[src/rtl/corr_uart_pkg.sv]
// Shared types and constants for the correlator UART command path.
// Latency: n/a (declarations only). Backpressure: n/a.
package corr_uart_pkg;

   typedef enum logic [1:0] {
      ST_IDLE = 2'd0,
      ST_ADDR = 2'd1,
      ST_DATA = 2'd2,
      ST_CHK  = 2'd3
   } state_t;

   localparam logic [7:0] DEFAULT_SYNC_BYTE = 8'hA5;

   // SYNC + ADDR + CHK around the data payload
   localparam int FRAME_OVERHEAD = 3;

   function automatic int frame_len(input int data_bytes);
      return data_bytes + FRAME_OVERHEAD;
   endfunction

endpackage

[src/rtl/uart_gap_timer.sv]
// Inter-byte gap timer: counts while enabled, flags expiry at TIMEOUT-1.
// Latency: expire is combinational from the count. Backpressure: none.
module uart_gap_timer #(
   parameter int TIMEOUT = 1024
) (
   input  logic clk,
   input  logic rst,
   input  logic clear,
   input  logic en,
   output logic expire
);

   localparam int TW = (TIMEOUT > 2) ? $clog2(TIMEOUT) : 1;
   localparam logic [TW-1:0] LAST = TW'(TIMEOUT - 1);

   logic [TW-1:0] cnt;

   always_ff @(posedge clk or posedge rst) begin
      if (rst) begin
         cnt <= '0;
      end else if (clear) begin
         cnt <= '0;
      end else if (en && cnt != LAST) begin
         cnt <= cnt + TW'(1);
      end
   end

   // clear has priority so a byte landing on the expiry cycle always wins
   assign expire = en && !clear && (cnt == LAST);

endmodule

[src/rtl/uart_cmd_parser.sv]
// Assembles SYNC/ADDR/DATA/CHK byte frames into register writes; errors on bad chk or gap.
// Latency: wr_en/cmd_err one cycle after the CHK byte strobe. Backpressure: none, one byte per cycle.
module uart_cmd_parser
   import corr_uart_pkg::*;
#(
   parameter int         DATA_BYTES = 4,
   parameter logic [7:0] SYNC_BYTE  = DEFAULT_SYNC_BYTE,
   parameter int         TIMEOUT    = 1024
) (
   input  logic                    clk,
   input  logic                    rst,
   input  logic [7:0]              din,
   input  logic                    din_valid,
   output logic                    wr_en,
   output logic [7:0]              wr_addr,
   output logic [8*DATA_BYTES-1:0] wr_data,
   output logic                    cmd_err,
   output logic                    busy
);

   localparam int DW = 8 * DATA_BYTES;
   localparam int CW = $clog2(DATA_BYTES) + 1;
   localparam logic [CW-1:0] LAST_CNT = CW'(DATA_BYTES - 1);

   state_t          state, state_nxt;
   logic [7:0]      addr_sh, addr_sh_nxt;
   logic [DW-1:0]   data_sh, data_sh_nxt;
   logic [7:0]      chk, chk_nxt;
   logic [CW-1:0]   byte_cnt, byte_cnt_nxt;
   logic [7:0]      wr_addr_nxt;
   logic [DW-1:0]   wr_data_nxt;
   logic            wr_en_nxt, cmd_err_nxt;
   logic            gap_expire;

   uart_gap_timer #(
      .TIMEOUT (TIMEOUT)
   ) u_gap_timer (
      .clk    (clk),
      .rst    (rst),
      .clear  (state == ST_IDLE || din_valid),
      .en     (state != ST_IDLE),
      .expire (gap_expire)
   );

   always_ff @(posedge clk or posedge rst) begin
      if (rst) begin
         state    <= ST_IDLE;
         addr_sh  <= '0;
         data_sh  <= '0;
         chk      <= '0;
         byte_cnt <= '0;
         wr_addr  <= '0;
         wr_data  <= '0;
         wr_en    <= 1'b0;
         cmd_err  <= 1'b0;
      end else begin
         state    <= state_nxt;
         addr_sh  <= addr_sh_nxt;
         data_sh  <= data_sh_nxt;
         chk      <= chk_nxt;
         byte_cnt <= byte_cnt_nxt;
         wr_addr  <= wr_addr_nxt;
         wr_data  <= wr_data_nxt;
         wr_en    <= wr_en_nxt;
         cmd_err  <= cmd_err_nxt;
      end
   end

   always_comb begin
      state_nxt    = state;
      addr_sh_nxt  = addr_sh;
      data_sh_nxt  = data_sh;
      chk_nxt      = chk;
      byte_cnt_nxt = byte_cnt;
      wr_addr_nxt  = wr_addr;
      wr_data_nxt  = wr_data;
      wr_en_nxt    = 1'b0;
      cmd_err_nxt  = 1'b0;

      unique case (state)
         ST_IDLE: begin
            if (din_valid && din == SYNC_BYTE) state_nxt = ST_ADDR;
         end
         ST_ADDR: begin
            if (din_valid) begin
               addr_sh_nxt  = din;
               chk_nxt      = din;
               byte_cnt_nxt = '0;
               state_nxt    = ST_DATA;
            end
         end
         ST_DATA: begin
            if (din_valid) begin
               data_sh_nxt  = (data_sh << 8) | DW'(din);
               chk_nxt      = chk ^ din;
               byte_cnt_nxt = byte_cnt + CW'(1);
               if (byte_cnt == LAST_CNT) state_nxt = ST_CHK;
            end
         end
         ST_CHK: begin
            if (din_valid) begin
               if (din == chk) begin
                  wr_en_nxt   = 1'b1;
                  wr_addr_nxt = addr_sh;
                  wr_data_nxt = data_sh;
               end else begin
                  cmd_err_nxt = 1'b1;
               end
               state_nxt = ST_IDLE;
            end
         end
         default: state_nxt = ST_IDLE;
      endcase

      // expiry is already masked by din_valid inside the timer
      if (gap_expire) begin
         cmd_err_nxt = 1'b1;
         state_nxt   = ST_IDLE;
      end
   end

   assign busy = (state != ST_IDLE);

endmodule

[config.mk]
export PLATFORM = ihp-sg13g2
export DESIGN_NAME = uart_cmd_parser
export DESIGN_NICKNAME = d
export VERILOG_FILES = /design/src/rtl/corr_uart_pkg.sv /design/src/rtl/uart_gap_timer.sv /design/src/rtl/uart_cmd_parser.sv
export SDC_FILE = /design/constraint.sdc
export NUM_CORES = 1
export LEC_CHECK = 0
export ABC_AREA = 1
export BUFFER_PORTS_ARGS = -buffer_cell sg13g2_buf_2
export CORE_ASPECT_RATIO = 2
export CORE_MARGIN = 20
export CORE_UTILIZATION = 51
export DETAILED_ROUTE_END_ITERATION = 8
export PLACE_DENSITY_LB_ADDON = 0.1
export SYNTH_ARGS = -nofsm -noshare
export SYNTH_HDL_FRONTEND = slang
export SYNTH_SLANG_ARGS = --single-unit
[constraint.sdc]
create_clock -name clk -period 2.3 [get_ports clk]
set_clock_uncertainty 0.2 [all_clocks]
set_input_delay 0.23 -clock clk [delete_from_list [all_inputs] [get_ports clk]]
set_output_delay 0.23 -clock clk [all_outputs]
set_load 0.02 [all_outputs]
[ihp-sg13g2_excerpts/config.mk]
# From ihp-sg13g2/config.mk (excerpt)
# A value set with ?= is a default, which the design's own settings replace.
export DONT_USE_CELLS += \
sg13g2_lgcp_1 \
sg13g2_sighold \
sg13g2_slgcp_1 \
sg13g2_dfrbp_2
export CORE_MARGIN ?= 17.5
export PLACE_DENSITY ?= 0.65
export MIN_ROUTING_LAYER    ?= Metal2
export MAX_ROUTING_LAYER    ?= Metal5
[ihp-sg13g2_excerpts/tech.lef]
# From ihp-sg13g2/lef/sg13g2_tech.lef (excerpt)
LAYER Metal2
  TYPE ROUTING ;
  DIRECTION VERTICAL ;
  PITCH 0.48 ;
  WIDTH 0.20 ;
END Metal2
LAYER Metal3
  TYPE ROUTING ;
  DIRECTION HORIZONTAL ;
  PITCH 0.42 ;
  WIDTH 0.20 ;
END Metal3
LAYER Metal4
  TYPE ROUTING ;
  DIRECTION VERTICAL ;
  PITCH 0.48 ;
  WIDTH 0.20 ;
END Metal4
LAYER Metal5
  TYPE ROUTING ;
  DIRECTION HORIZONTAL ;
  PITCH 0.42 ;
  WIDTH 0.20 ;
END Metal5
# From ihp-sg13g2/lef/sg13g2_stdcell.lef (excerpt)
SITE CoreSite
  CLASS CORE ;
  SIZE 0.48 BY 3.78 ;
END CoreSite
[ihp-sg13g2_excerpts/setRC.tcl]
# From ihp-sg13g2/setRC.tcl (excerpt)
# kohm/um and pF/um, for estimates until the routed wires are extracted.
set_layer_rc -layer Metal2 -resistance 2.53519E-03 -capacitance 1.69121E-04
set_layer_rc -layer Metal3 -resistance 1.54329E-03 -capacitance 1.82832E-04
set_layer_rc -layer Metal4 -resistance 6.31424E-04 -capacitance 1.66454E-04
set_layer_rc -layer Metal5 -resistance 6.84051E-04 -capacitance 8.57431E-05
set_wire_rc -signal -resistance 2.07259E-03 -capacitance 1.73072E-04
set_wire_rc -clock -resistance 2.48603E-03 -capacitance 1.44812E-04
[ihp-sg13g2_excerpts/cells.lib]
/* An excerpt, not the whole library; the values are those that the flow read. It holds, for a
   selection of cell families, the type with the most instances after synthesis of run 1. It also
   covers part of the worst setup path after layout of run 1. Delay tables are given for some arcs
   of that path, cut to the rows and columns near its slews and loads. Where several tables fit an
   arc's edges, the slowest sets its delay; tables that set no delay on this path are left out.
   Other cells, attributes and tables are omitted. */
/* ihp-sg13g2/lib/sg13g2_stdcell_typ_1p20V_25C.lib */
library (sg13g2_stdcell_typ_1p20V_25C) {
  delay_model : table_lookup;
  capacitive_load_unit (1,pf);
  leakage_power_unit : "1pW";
  time_unit : "1ns";
  voltage_unit : "1V";
  nom_temperature : 25;
  nom_voltage : 1.2;
  operating_conditions (sg13g2_stdcell_typ_1p20V_25C) {
    process : 1;
    temperature : 25;
    voltage : 1.2;
  }
  lu_table_template (TIMING_DELAY_7x7ds1) {
    variable_1 : input_net_transition;
    variable_2 : total_output_net_capacitance;
  }
  cell (sg13g2_buf_1) {
    area : 7.2576;
    pin (X) {
      direction : "output";
      function : "A";
      max_capacitance : 0.3;
      timing () {
        related_pin : "A";
        timing_sense : positive_unate;
        timing_type : combinational;
        cell_rise (TIMING_DELAY_7x7ds1) {
          index_1 ("0.0186, 0.0966, 0.174");
          index_2 ("0.0234, 0.039");
          values ( \
            "0.115315, 0.158891", \
            "0.149228, 0.192875", \
            "0.170779, 0.214343" \
          );
        }
      }
    }
    pin (A) {
      direction : "input";
      capacitance : 0.00226339;
    }
  }
  cell (sg13g2_dfrbpq_1) {
    area : 48.9888;
    cell_leakage_power : 510.516;
    pin (Q) {
      direction : "output";
      function : "IQ";
      max_capacitance : 0.3;
    }
    pin (CLK) {
      direction : "input";
      capacitance : 0.00276968;
    }
    pin (D) {
      direction : "input";
      capacitance : 0.00141962;
    }
    pin (RESET_B) {
      direction : "input";
      capacitance : 0.00508666;
    }
    ff (IQ,IQN) {
      clear : "RESET_B'";
      clocked_on : "CLK";
      next_state : "D";
    }
  }
  cell (sg13g2_dlygate4sd3_1) {
    area : 16.3296;
    pin (X) {
      direction : "output";
      function : "A";
      max_capacitance : 0.3;
      timing () {
        related_pin : "A";
        timing_sense : positive_unate;
        timing_type : combinational;
        cell_fall (TIMING_DELAY_7x7ds1) {
          index_1 ("0.0186, 0.0966");
          index_2 ("0.001, 0.0234, 0.039");
          values ( \
            "0.35893, 0.437052, 0.476526", \
            "0.402075, 0.480173, 0.51913" \
          );
        }
      }
    }
    pin (A) {
      direction : "input";
      capacitance : 0.00150175;
    }
  }
  cell (sg13g2_inv_1) {
    area : 5.4432;
    cell_leakage_power : 63.0032;
    pin (Y) {
      direction : "output";
      function : "!(A)";
      max_capacitance : 0.3;
    }
    pin (A) {
      direction : "input";
      capacitance : 0.00286745;
    }
  }
  cell (sg13g2_mux2_1) {
    area : 18.144;
    pin (X) {
      direction : "output";
      function : "(!S*A0)+(S*A1)";
      max_capacitance : 0.3;
      timing () {
        related_pin : "S";
        timing_sense : negative_unate;
        timing_type : combinational;
        when : "(A0 * !A1)";
        cell_fall (TIMING_DELAY_7x7ds1) {
          index_1 ("0.0186, 0.0966, 0.174, 0.3294");
          index_2 ("0.001, 0.0234");
          values ( \
            "0.138607, 0.204684", \
            "0.171992, 0.237997", \
            "0.193266, 0.259153", \
            "0.223782, 0.289763" \
          );
        }
      }
    }
    pin (A0) {
      direction : "input";
      capacitance : 0.00278055;
    }
    pin (A1) {
      direction : "input";
      capacitance : 0.00288461;
    }
    pin (S) {
      direction : "input";
      capacitance : 0.00505031;
    }
  }
  cell (sg13g2_nand2_1) {
    area : 7.2576;
    cell_leakage_power : 81.2456;
    pin (Y) {
      direction : "output";
      function : "!(A*B)";
      max_capacitance : 0.3;
      timing () {
        related_pin : "B";
        timing_sense : negative_unate;
        timing_type : combinational;
        cell_fall (TIMING_DELAY_7x7ds1) {
          index_1 ("0.0966, 0.174, 0.3294");
          index_2 ("0.001, 0.0234");
          values ( \
            "0.0596944, 0.16506", \
            "0.0739712, 0.196359", \
            "0.0923331, 0.247586" \
          );
        }
      }
    }
    pin (A) {
      direction : "input";
      capacitance : 0.00288593;
    }
    pin (B) {
      direction : "input";
      capacitance : 0.00297812;
    }
  }
  cell (sg13g2_nor2b_1) {
    area : 9.072;
    pin (Y) {
      direction : "output";
      function : "!(A+!B_N)";
      max_capacitance : 0.3;
      timing () {
        related_pin : "A";
        timing_sense : negative_unate;
        timing_type : combinational;
        cell_rise (TIMING_DELAY_7x7ds1) {
          index_1 ("0.0186, 0.0966");
          index_2 ("0.001, 0.0234");
          values ( \
            "0.035322, 0.168088", \
            "0.0582541, 0.20336" \
          );
        }
      }
    }
    pin (A) {
      direction : "input";
      capacitance : 0.00292348;
    }
    pin (B_N) {
      direction : "input";
      capacitance : 0.00226593;
    }
  }
  cell (sg13g2_nor4_1) {
    area : 10.8864;
    pin (Y) {
      direction : "output";
      function : "!(A+B+C+D)";
      max_capacitance : 0.3;
      timing () {
        related_pin : "A";
        timing_sense : negative_unate;
        timing_type : combinational;
        cell_rise (TIMING_DELAY_7x7ds1) {
          index_1 ("0.0186, 0.0966");
          index_2 ("0.001, 0.0234");
          values ( \
            "0.11587, 0.382602", \
            "0.141161, 0.408673" \
          );
        }
      }
    }
    pin (A) {
      direction : "input";
      capacitance : 0.00298675;
    }
    pin (B) {
      direction : "input";
      capacitance : 0.003003;
    }
    pin (C) {
      direction : "input";
      capacitance : 0.00297233;
    }
    pin (D) {
      direction : "input";
      capacitance : 0.00283259;
    }
  }
  cell (sg13g2_xor2_1) {
    area : 14.5152;
    pin (X) {
      direction : "output";
      function : "(A^B)";
      max_capacitance : 0.3;
      timing () {
        related_pin : "B";
        timing_sense : positive_unate;
        timing_type : combinational;
        when : "!A";
        cell_fall (TIMING_DELAY_7x7ds1) {
          index_1 ("0.0186, 0.0966");
          index_2 ("0.001, 0.0234");
          values ( \
            "0.0809645, 0.141876", \
            "0.112178, 0.174534" \
          );
        }
      }
    }
    pin (A) {
      direction : "input";
      capacitance : 0.00574527;
    }
    pin (B) {
      direction : "input";
      capacitance : 0.00513561;
    }
  }
}
Yosys cells after proc, flatten, opt, wreduce, memory -nomap -nowiden:

Index checks and enable logic that the tools add are counted.

* register bits: 105
* bits of input ports: 11
* output and inout port bits: 43
* logic and storage cells: 66

* add/sub/neg operators: 2
* equality and inequality tests: 15
* mux-type cells: 22
* bitwise logic cells: 2
* reductions and logical operators: 15

Operator list (count)
* bitwise OR 32 x 8 -> 32 bit: 1
* 2-to-1 mux 10 bit: 2
* 2-to-1 mux 8 bit: 2
* one-hot mux 8 bit (2 select lines): 1
* 2-to-1 mux 2 bit: 6
* != test 3 bit (second input constant): 4
* adder 10 x 1 -> 10 bit (second input constant): 1
* equality test 10 bit (second input constant): 1
* != test 10 bit (second input constant): 1
* equality test 8 bit: 1
* equality test 8 bit (second input constant): 1
* one-hot mux 2 bit (4 select lines): 1
* bitwise XOR 8 bit: 1
* 2-to-1 mux 1 bit: 7
* 2-to-1 mux 3 bit: 2
* one-hot mux 3 bit (2 select lines): 1
* AND reduction 3 bit: 2
* nonzero test 2 bit: 3
* AND reduction 5 bit: 1
* equality test 2 bit (second input constant): 2
* logical AND 1 bit: 4
* != test 2 bit (second input constant): 2
* AND reduction 2 bit: 2
* adder 3 x 1 -> 3 bit (second input constant): 1
* 6 further kinds: 6

Depth between registers and ports, before layout:

Gate-level depths: netlist of run 1.

* word-level depth: 7
* depth in mapped cells: 10
* gate-level depth less buffers: 10

By module:

From an unflattened synthesis of run 1, not the netlist that was laid out.

* cells, all modules: 484
* area total of the unflattened synthesis: 8446.0 sq um

By module, submodules not included
* uart_cmd_parser: times used 1, cells each 404, area an instance 7390.1 sq um, seq. area each 4653.9 sq um
* uart_gap_timer: times used 1, cells each 80, area an instance 1056.0 sq um, seq. area each 489.9 sq um

Least setup slack after synthesis of run 1:

No wires, ideal clock.

* path kind: input to register
* from: input din[0]
* to: register wr_data[10]
* setup time: 123 ps
* arrival time: 1045 ps
* required time: 1977 ps
* path slack: 932 ps
* stages: 9
* buffers on the path: 3
* cell sequence: xor2_1 -> nor4_1 -> nand2_1 -> nor2b_1 -> buf_1 -> buf_4 -> buf_2 -> nor2_1 -> a21oi_1

* cells in the longest elaborated chain, start to end: 2

Ends and longest elaborated chain
* start: declaration: RTL line uart_cmd_parser.sv:12 `input logic [7:0] din,`
* equality test 8 bit: RTL line uart_cmd_parser.sv:102 `if (din == chk) begin`
* AND reduction 3 bit (no source line)
* end signal: assignment: RTL line uart_cmd_parser.sv:63 `wr_data <= wr_data_nxt;`
* end: declaration: RTL line uart_cmd_parser.sv:16 `output logic [8*DATA_BYTES-1:0] wr_data,`

No other way between the ends.
A chain may end at the register's enable or synchronous reset.

Final worst setup path of run 1:

* from: input din[0]
* to: register wr_addr[2]

* cells in the longest elaborated chain, start to end: 2

Ends and longest elaborated chain
* equality test 8 bit: RTL line uart_cmd_parser.sv:102
* AND reduction 3 bit (no source line)
* end signal: assignment: RTL line uart_cmd_parser.sv:62 `wr_addr <= wr_addr_nxt;`
* end: declaration: RTL line uart_cmd_parser.sv:15 `output logic [7:0] wr_addr,`

No other way between the ends.

Cells and area after synthesis of run 1, for the excerpt's cell types:

Cells by type
* dfrbpq_1: count 105, area 5143.8 sq um
* nand2_1: count 59, area 428.2 sq um
* inv_1: count 56, area 304.8 sq um
* mux2_1: count 14, area 254.0 sq um
* buf_1: count 13, area 94.3 sq um
* xor2_1: count 8, area 116.1 sq um
* nor4_1: count 3, area 32.7 sq um
* nor2b_1: count 1, area 9.1 sq um
* other types (17): count 169, area 1527.4 sq um
* total: count 428, area 7910.5 sq um

Slew, load and delay along the final worst setup path of run 1:

Extracted parasitics: loads include the wires, and delays are computed at the effective capacitance, not at the whole load.

* path kind: input to register
* arrival at the input port: 0.2300 ns

Arcs
* dlygate4sd3_1: timing arc A to X, edge in and out fall to fall, input wire delay 0.0000 ns, input transition 0.0000 ns, load capacitance 0.0038 pF, cell delay 0.3584 ns, output arrival 0.5885 ns
* buf_2: timing arc A to X, edge in and out fall to fall, input wire delay 0.0000 ns, input transition 0.0391 ns, load capacitance 0.0153 pF, cell delay 0.0898 ns, output arrival 0.6783 ns
* xor2_1: timing arc B to X, edge in and out fall to fall, input wire delay 0.0001 ns, input transition 0.0358 ns, load capacitance 0.0123 pF, cell delay 0.1186 ns, output arrival 0.7970 ns
* nor4_1: timing arc A to Y, edge in and out fall to rise, input wire delay 0.0002 ns, input transition 0.0898 ns, load capacitance 0.0057 pF, cell delay 0.1947 ns, output arrival 0.9918 ns
* nand2_1: timing arc B to Y, edge in and out rise to fall, input wire delay 0.0001 ns, input transition 0.1560 ns, load capacitance 0.0118 pF, cell delay 0.1275 ns, output arrival 1.1194 ns
* nor2b_1: timing arc A to Y, edge in and out fall to rise, input wire delay 0.0002 ns, input transition 0.0933 ns, load capacitance 0.0097 pF, cell delay 0.1133 ns, output arrival 1.2329 ns
* buf_2: timing arc A to X, edge in and out rise to rise, input wire delay 0.0001 ns, input transition 0.1048 ns, load capacitance 0.0352 pF, cell delay 0.1490 ns, output arrival 1.3820 ns
* buf_2: timing arc A to X, edge in and out rise to rise, input wire delay 0.0005 ns, input transition 0.0820 ns, load capacitance 0.0411 pF, cell delay 0.1483 ns, output arrival 1.5308 ns
* buf_1: timing arc A to X, edge in and out rise to rise, input wire delay 0.0005 ns, input transition 0.0930 ns, load capacitance 0.0250 pF, cell delay 0.1520 ns, output arrival 1.6834 ns
* mux2_1: timing arc S to X, edge in and out rise to fall, input wire delay 0.0002 ns, input transition 0.1082 ns, load capacitance 0.0033 pF, cell delay 0.1818 ns, output arrival 1.8655 ns

* arrival time: 1.8655 ns
* required time: 2.2758 ns
* path slack: 0.4103 ns

==> results of run 1 <==
## per-layer routing
| metal | GRT usage, % | vias up | share of wire (%) |
|---|---|---|---|
| Metal1 | - | 1690 | - |
| Metal2 | 18.6 | 1388 | 59 |
| Metal3 | 9.19 | 42 | 39 |
| Metal4 | 0 | 0 | 1.9 |
| Metal5 | 0 | - | 0 |
## flip-flops by register name, summed over array words and instances, names as in the netlist
register         count
wr_en                1
state                2
addr_sh              8
data_sh             32
u_gap_timer.cnt     10
cmd_err              1
byte_cnt             3
chk                  8
wr_addr              8
wr_data             32
## Yosys cell counts, drive strengths merged, types with 4 or more instances
master | n | area [µm²]
o21ai | 51 | 463
xor2 | 8 | 116
nor2 | 42 | 308
nand3 | 4 | 36.3
mux2 | 14 | 254
nor3 | 4 | 50.8
inv | 58 | 323
nand2 | 61 | 450
a21oi | 41 | 372
buf | 20 | 169
dfrbpq | 105 | 5140
a22oi | 8 | 86.8
## critical path: cells and delay by family
family,cells,cell delay [ns]
buffers and inverters,5,0.90
XOR/XNOR,1,0.12
multiplexers,1,0.18
AND/OR/NAND/NOR,3,0.43
## layout make-up
| class | count | area, µm² | share of cell area [%] |
|---|---|---|---|
| Multi-Input combinational cell | 245 | 2280 | 24.0 |
| Clock inverter | 7 | 38.1 | 0.402 |
| Timing Repair Buffer | 108 | 954 | 10.1 |
| Sequential cell | 105 | 5140 | 54.2 |
| Clock buffer | 17 | 749 | 7.90 |
| Inverter | 58 | 325 | 3.42 |
## metrics by stage
stage	power [µW]	setup WS, ns
floorplan	3880	0.743
global placement	4140	0.546
detailed placement	4170	0.476
CTS	5750	0.420
global route	5960	0.324
finish	5700	0.410
## cells by family after synthesis
kind of cell	count (synthesis)	synth area share, %
flops	105	65.0
xor+xnor	10	1.83
simple gates	118	11.6
buf+inv	78	6.22
compound gates	103	12.1
mux	14	3.21
## worst min path at each step
stage	slack (ns)	depth (start not counted)	end	from
floorplan	0.07	2	data_sh[0]	data_sh[0]
global placement	0.08	2	data_sh[12]	data_sh[12]
detailed placement	0.08	2	data_sh[29]	data_sh[29]
CTS	0.004	3	chk[4]	din[4]
global route	0.03	3	addr_sh[4]	din[4]
finish	0.02	3	chk[4]	din[4]
## power by group
group,switching [µW],internal [µW]
clock network,508,1050
registers,157,3150
logic,524,316
## timing repair
item	4_1_cts	5_1_grt
hold endpoints to repair	12	0
endpoints found under the setup margin	0	0
hold buffers	7	0
setup buffers	0	0
==> key figures, run 1 <==
Setup path
  – Crit path to: wr_addr[2]
  – CP Launch Point: din[0]
  – CP Capture Type: register
  – Worst R2R Setup Slack: ~0.6 ns
  – Crit path launch type: primary input
  – Worst path most repeated cell: buf_2
  – R2R Path Start: chk[0]
  – Reg2Reg Depth: 8
  – WS Path Type: in -> reg
  – Worst-path maximum fanout: 8
  – Crit path max-delay cell type: dlygate4sd3_1
  – Critical Path, Cell by Cell: dlygate4sd3_1, buf_2, xor2_1, nor4_1, nand2_1, nor2b_1, buf_2, buf_2, buf_1, mux2_1
  – Worst Path Arrival: between 1.5 and 2 ns
  – Crit-path max cell delay: 0.36 ns
  – Reg2reg end: wr_addr[2]
  – CP required: 2.28 ns

Drt
  – Wirelength per Cell: roughly 24 µm
  – ANT nets after route: 0
  – Drt total wl: 12800 µm
  – DRC errors left: 0
  – Routed vias/inst: 5.78
  – DR pass1 iterations: 4
  – DR vias: 3120
  – Metal4 wire length: 244 µm
  – Wire length on Metal2: 7550 µm
  – Metal3 Routed Length: 5030 µm
  – DR iter-0 viols: between 150 and 200

Die
  – DIE WIDTH: 128 µm
  – Well Taps: 0
  – Core Rows: 45
  – Die H: roughly 220 µm
  – Initial Utilization: between 50 and 60%
  – Die area: 27700 µm²
  – IO Pins: 54
  – Placeable Area: approximately 15000 µm²

Clock network
  – CTS sink count: between 100 and 150
  – H-tree depth: 4
  – Total CTS buffers: 17
  – CTS tree: built
  – Clock-pin slew on the worst setup and hold paths: 0.03 ns
  – Clock Path Buffers: 2
  – Post_cts resized: 0
  – Worst-skew pair later-pin latency: roughly 0.30 ns
  – Root Driver: buf_8

Cells and area
  – Area growth from synthesis to layout: 19.9%
  – Design area: 9490 µm²
  – Most frequent cells in the layout: dfrbpq_1, inv_1, nand2_1, buf_2, o21ai_1
  – Fraction of layout cells with a size suffix above 1: 15.6%
  – Non-filler cells, final: 540
  – Commonest non-fill, non-tap cell in the layout: dfrbpq_1
  – ANT cells: 0
  – Final core utilization: 63.5%
  – Fill cell count: 758
  – Final net count: 546

Outcome
  – Status: complete, but fails checks
  – Violated checks: max-fanout violations

GRT
  – First-pass GRT wire length: ~21000 µm
  – GRT Util Overall: under 10%
  – Vias in the first global route: about 3200
  – Initial antenna violation count: 0
  – Largest net degree at the start of global routing: 17
  – Grt ovf: 0

Timing
  – Final setup violation count: 0
  – Fin Setup TNS: 0 ns
  – Slew headroom: 89.6%
  – Max Clk Rate: 0.529 GHz
  – Final min period: 1.89 ns
  – Max-fanout violation count: 1
  – Tcrit/Tclk final: 82.2%
  – Slew Limit Fails: 0
  – Tightest Pin Transition: between 0.2 and 0.3 ns
  – Final hold slack: 0.0191 ns
  – Fin. Hold Viols: 0
  – RSZ-0062 raised after global routing: false

Synth
  – Synth unique cells: 25
  – Mapped Area: 7910 µm²
  – Number of synthesized register bits: between 100 and 150
  – Syn_nets: 439
  – Top_reg_cell synth: dfrbpq_1
  – Sequential area share after synthesis: between 60% and 70%
  – Synth Area per Inst: 18.5 µm²
  – Ys Warns: 1
  – Syn Inst Count: 428

Min path
  – Hold Path Class: in -> reg

Power and ir drop
  – Pwr dens: 601 nW/µm²
  – Peak supply drop: 7570 µV
  – Leak: 0.400 µW

Place
  – Post-Place Cells: around 500
  – RD Place Congestion: 0.492
  – Placed Area: around 8600 µm²
  – Post-DP HPWL: 9950 µm
  – PortBufs: 53

Run
  – Maxcap violations: 0
(Power assumes the default switching activity.)
==> inputs of run 2 (changes only) <==
- ABC_AREA: 1 -> 0
- CORE_UTILIZATION: 51 -> 52
- clock period: 2.3 -> 1.7 ns (I/O delays scaled with it)
==> key figures, run 2 <==
Outcome
  – Status: complete, but fails checks
  – Violated checks: max-fanout violations

Drt
  – Drt total wl: 13000 µm (+1.2%)
  – Metal3 Routed Length: 4980 µm (-0.95%)
  – DRC errors left: 0 (unchanged)
  – ANT nets after route: 0 (unchanged)
  – DR iter-0 viols: 128 (-25%)
  – DR pass1 iterations: 4 (unchanged)
  – Wirelength per Cell: 27.5 µm (+16%)
  – DR vias: 2949 (-5.5%)
  – Wire length on Metal2: 7750 µm (+2.7%)
  – Metal4 wire length: 234 µm (-4.1%)
  – Routed vias/inst: 6.25 (+8.1%)

Setup path
  – Crit path launch type: primary input
  – WS Path Type: in -> reg
  – Reg2Reg Depth: 6 (-2)
  – Reg2reg end: wr_data[19]
  – Worst-path maximum fanout: 7 (-1)
  – CP required: 1.68 ns (-0.60 ns)
  – Worst Path Arrival: 1.59 ns (-0.28 ns)
  – CP Capture Type: register
  – Worst R2R Setup Slack: 0.17 ns (-0.44 ns)
  – R2R Path Start: chk[5]

Clock network
  – Root Driver: buf_8
  – CTS sink count: 105 (unchanged)
  – Clock-pin slew on the worst setup and hold paths: 0.03 ns (about the same)
  – Total CTS buffers: 17 (unchanged)
  – H-tree depth: 4 (unchanged)
  – Clock Path Buffers: 2 (unchanged)
  – CTS tree: built
  – Worst-skew pair later-pin latency: 0.30 ns (about the same)

Timing
  – Max-fanout violation count: 1 (unchanged)
  – Slew headroom: 91.0% (+1.5 points)
  – Fin Setup TNS: 0 ns (unchanged)
  – Fin. Hold Viols: 0 (unchanged)
  – RSZ-0062 raised after global routing: false
  – Max Clk Rate: 0.618 GHz
  – Final setup violation count: 0 (unchanged)
  – Slew Limit Fails: 0 (unchanged)
  – Tightest Pin Transition: 0.225 ns (-0.0365 ns)
  – Final min period: 1.62 ns
  – Tcrit/Tclk final: 95.2%

Min path
  – Hold Path Class: in -> reg
  – Hold endpoint: chk[1]
  – Hold_sp: din[1]
  – Hold path cells: 4 (+1)

GRT
  – First-pass GRT wire length: 20600 µm (+0.49%)
  – Vias in the first global route: 3055 (-4.0%)
  – Largest net degree at the start of global routing: 17 (unchanged)
  – Grt ovf: 0 (unchanged)
  – GRT Util Overall: 6.68% (-0.034 points)
  – Initial antenna violation count: 0 (unchanged)

Die
  – Core Rows: 46 (+2.2%)
  – Die area: 28100 µm² (+1.6%)
  – Die H: 218 µm (+0.88%)
  – Initial Utilization: 53.4% (+0.43 points)
  – IO Pins: 54 (unchanged)
  – Placeable Area: 15400 µm² (+3.3%)
  – Well Taps: 0 (unchanged)
  – DIE WIDTH: 129 µm (+0.74%)

Cells and area
  – Commonest non-fill, non-tap cell in the layout: dfrbpq_1
  – Multi-input logic area: 2820 µm² (+24%)
  – Fraction of layout cells with a size suffix above 1: 18.2% (+2.7 points)
  – Largest regs: data_sh: 32 flops, wr_data: 32 flops, u_gap_timer.cnt: 10 flops
  – Most frequent cells in the layout: dfrbpq_1, mux2_1, buf_2
  – ANT cells: 0 (unchanged)
  – Final core utilization: 63.8% (+0.29 points)
  – Final net count: 478 (-12%)
  – Area growth from synthesis to layout: 19.5%
  – Reg area: 5140 µm² (unchanged)
  – Non-filler cells, final: 472 (-13%)
  – Fill cell count: 722 (-4.7%)
  – Design area: 9850 µm² (+3.8%)

Synth
  – Synth unique cells: 28 (+12%)
  – Compound-cell area share of the yosys netlist: 6.54% (-5.6 points)
  – Synth area leader: dfrbpq_1
  – Yosys top cell area share: 62.4% (-2.6 points)
  – Top_reg_cell synth: dfrbpq_1
  – Syn Inst Count: 358 (-16%)
  – Number of synthesized register bits: 105 (unchanged)
  – Largest family of logic cells by synthesized area: multiplexers
  – Synth cell count leaders: dfrbpq_1, mux2_1, a21oi_1
  – Multiplexer share of the synthesized area: 17.0% (+14 points)
  – Mapped Area: 8240 µm² (+4.2%)
  – Ys Warns: 1 (unchanged)
  – Top-count cell post-synth: dfrbpq_1
  – Sequential area share after synthesis: 62.4% (-2.6 points)
  – Synth Area per Inst: 23.0 µm² (+25%)
  – Syn_nets: 369 (-16%)
  – Largest cells by area after synthesis: dfrbpq_1, mux2_1, a21oi_1
  – XOR/XNOR Fraction of Synth Area: 2.11% (+0.28 points)
  – Post-synthesis simple-gate area fraction: 8.50% (-3.1 points)

Power and ir drop
  – Tot Pwr: 6380 µW (+12%)
  – Pwr dens: 648 nW/µm² (+7.7%)
  – Leak: 0.420 µW (+5.1%)
  – Peak supply drop: 7280 µV (-3.9%)

Place
  – Post-Place Cells: 441 (-13%)
  – Post-DP HPWL: 10100 µm (+1.9%)
  – PortBufs: 53 (unchanged)
  – Placed Area: 8940 µm² (+4.2%)
  – RD Place Congestion: 0.486 (-1.3%)

Run
  – Maxcap violations: 0 (unchanged)
-- run 2: cell types whose count changed after synthesis, moves of 5 or more --
cell | before | now
nor2b_1 | 1 | 7
nand2_1 | 59 | 13
nor2_1 | 41 | 10
o21ai_1 | 51 | 12
xor2_1 | 8 | 2
mux2_1 | 14 | 74
nand3_1 | 4 | 18
and2_1 | 0 | 6
or2_1 | 0 | 5
xnor2_1 | 2 | 10
inv_1 | 56 | 14
a21oi_1 | 41 | 27
-- run 2: kinds of logic after synthesis --
family / Yosys count
simple gates: 77
flops: 105
buf+inv: 33
compound gates: 54
xor+xnor: 12
mux: 77
-- run 2: worst max path at each step --
| stage | from | end | cells past startpoint |
|---|---|---|---|
| after floorplan | rst | addr_sh[0] | 1 |
| after global placement | din[5] | wr_data[12] | 7 |
| after global routing | din[5] | wr_data[28] | 8 |
| after detailed placement | din[5] | wr_data[28] | 7 |
| after CTS | din[5] | wr_data[28] | 8 |
| final | din[5] | wr_data[19] | 8 |
-- run 2: stage by stage --
stage	hold slack, ns	setup WS (ns)
after detailed placement	0.0917	0.118
after global routing	0.0282	0.0126
after CTS	0.0170	0.0535
final	0.0286	0.0820
after global placement	0.0853	0.134
after floorplan	0.0722	0.203
-- run 2: critical path, stage by stage --
cell and delay [ns]:
dlygate4sd3_1 0.36, buf_2 0.10, xnor2_1 0.13, nand4_1 0.18, nor4_2 0.17, buf_2 0.16
buf_2 0.15, mux2_1 0.18
-- run 2: report_power, final --
group,internal [µW],total (µW),switching [µW]
logic,233,438,204
registers,3710,3840,132
clock network,1420,2100,680
-- run 2: routing by layer --
layer	part of all wire, %	up-vias	GRT usage, %
Metal2	60	1314	18.4
Metal4	1.8	4	0
Metal1	-	1575	-
Metal5	0.023	-	0
Metal3	38	56	9.19
-- run 2: final cells by class --
| cell class | count | share of cell area, % |
|---|---|---|
| flip-flops and latches | 105 | 52.2 |
| repair buffers | 109 | 10.4 |
| inverters | 14 | 0.792 |
| clock inverters | 7 | 0.387 |
| multi-input cells | 220 | 28.6 |
| clock buffers | 17 | 7.61 |
-- run 2: repair_timing --
item	CTS	global route
setup buffers	0	1
resized for setup	0	2
setup endpoints to repair	0	9
hold endpoints to repair	17	0
hold buffers	6	0
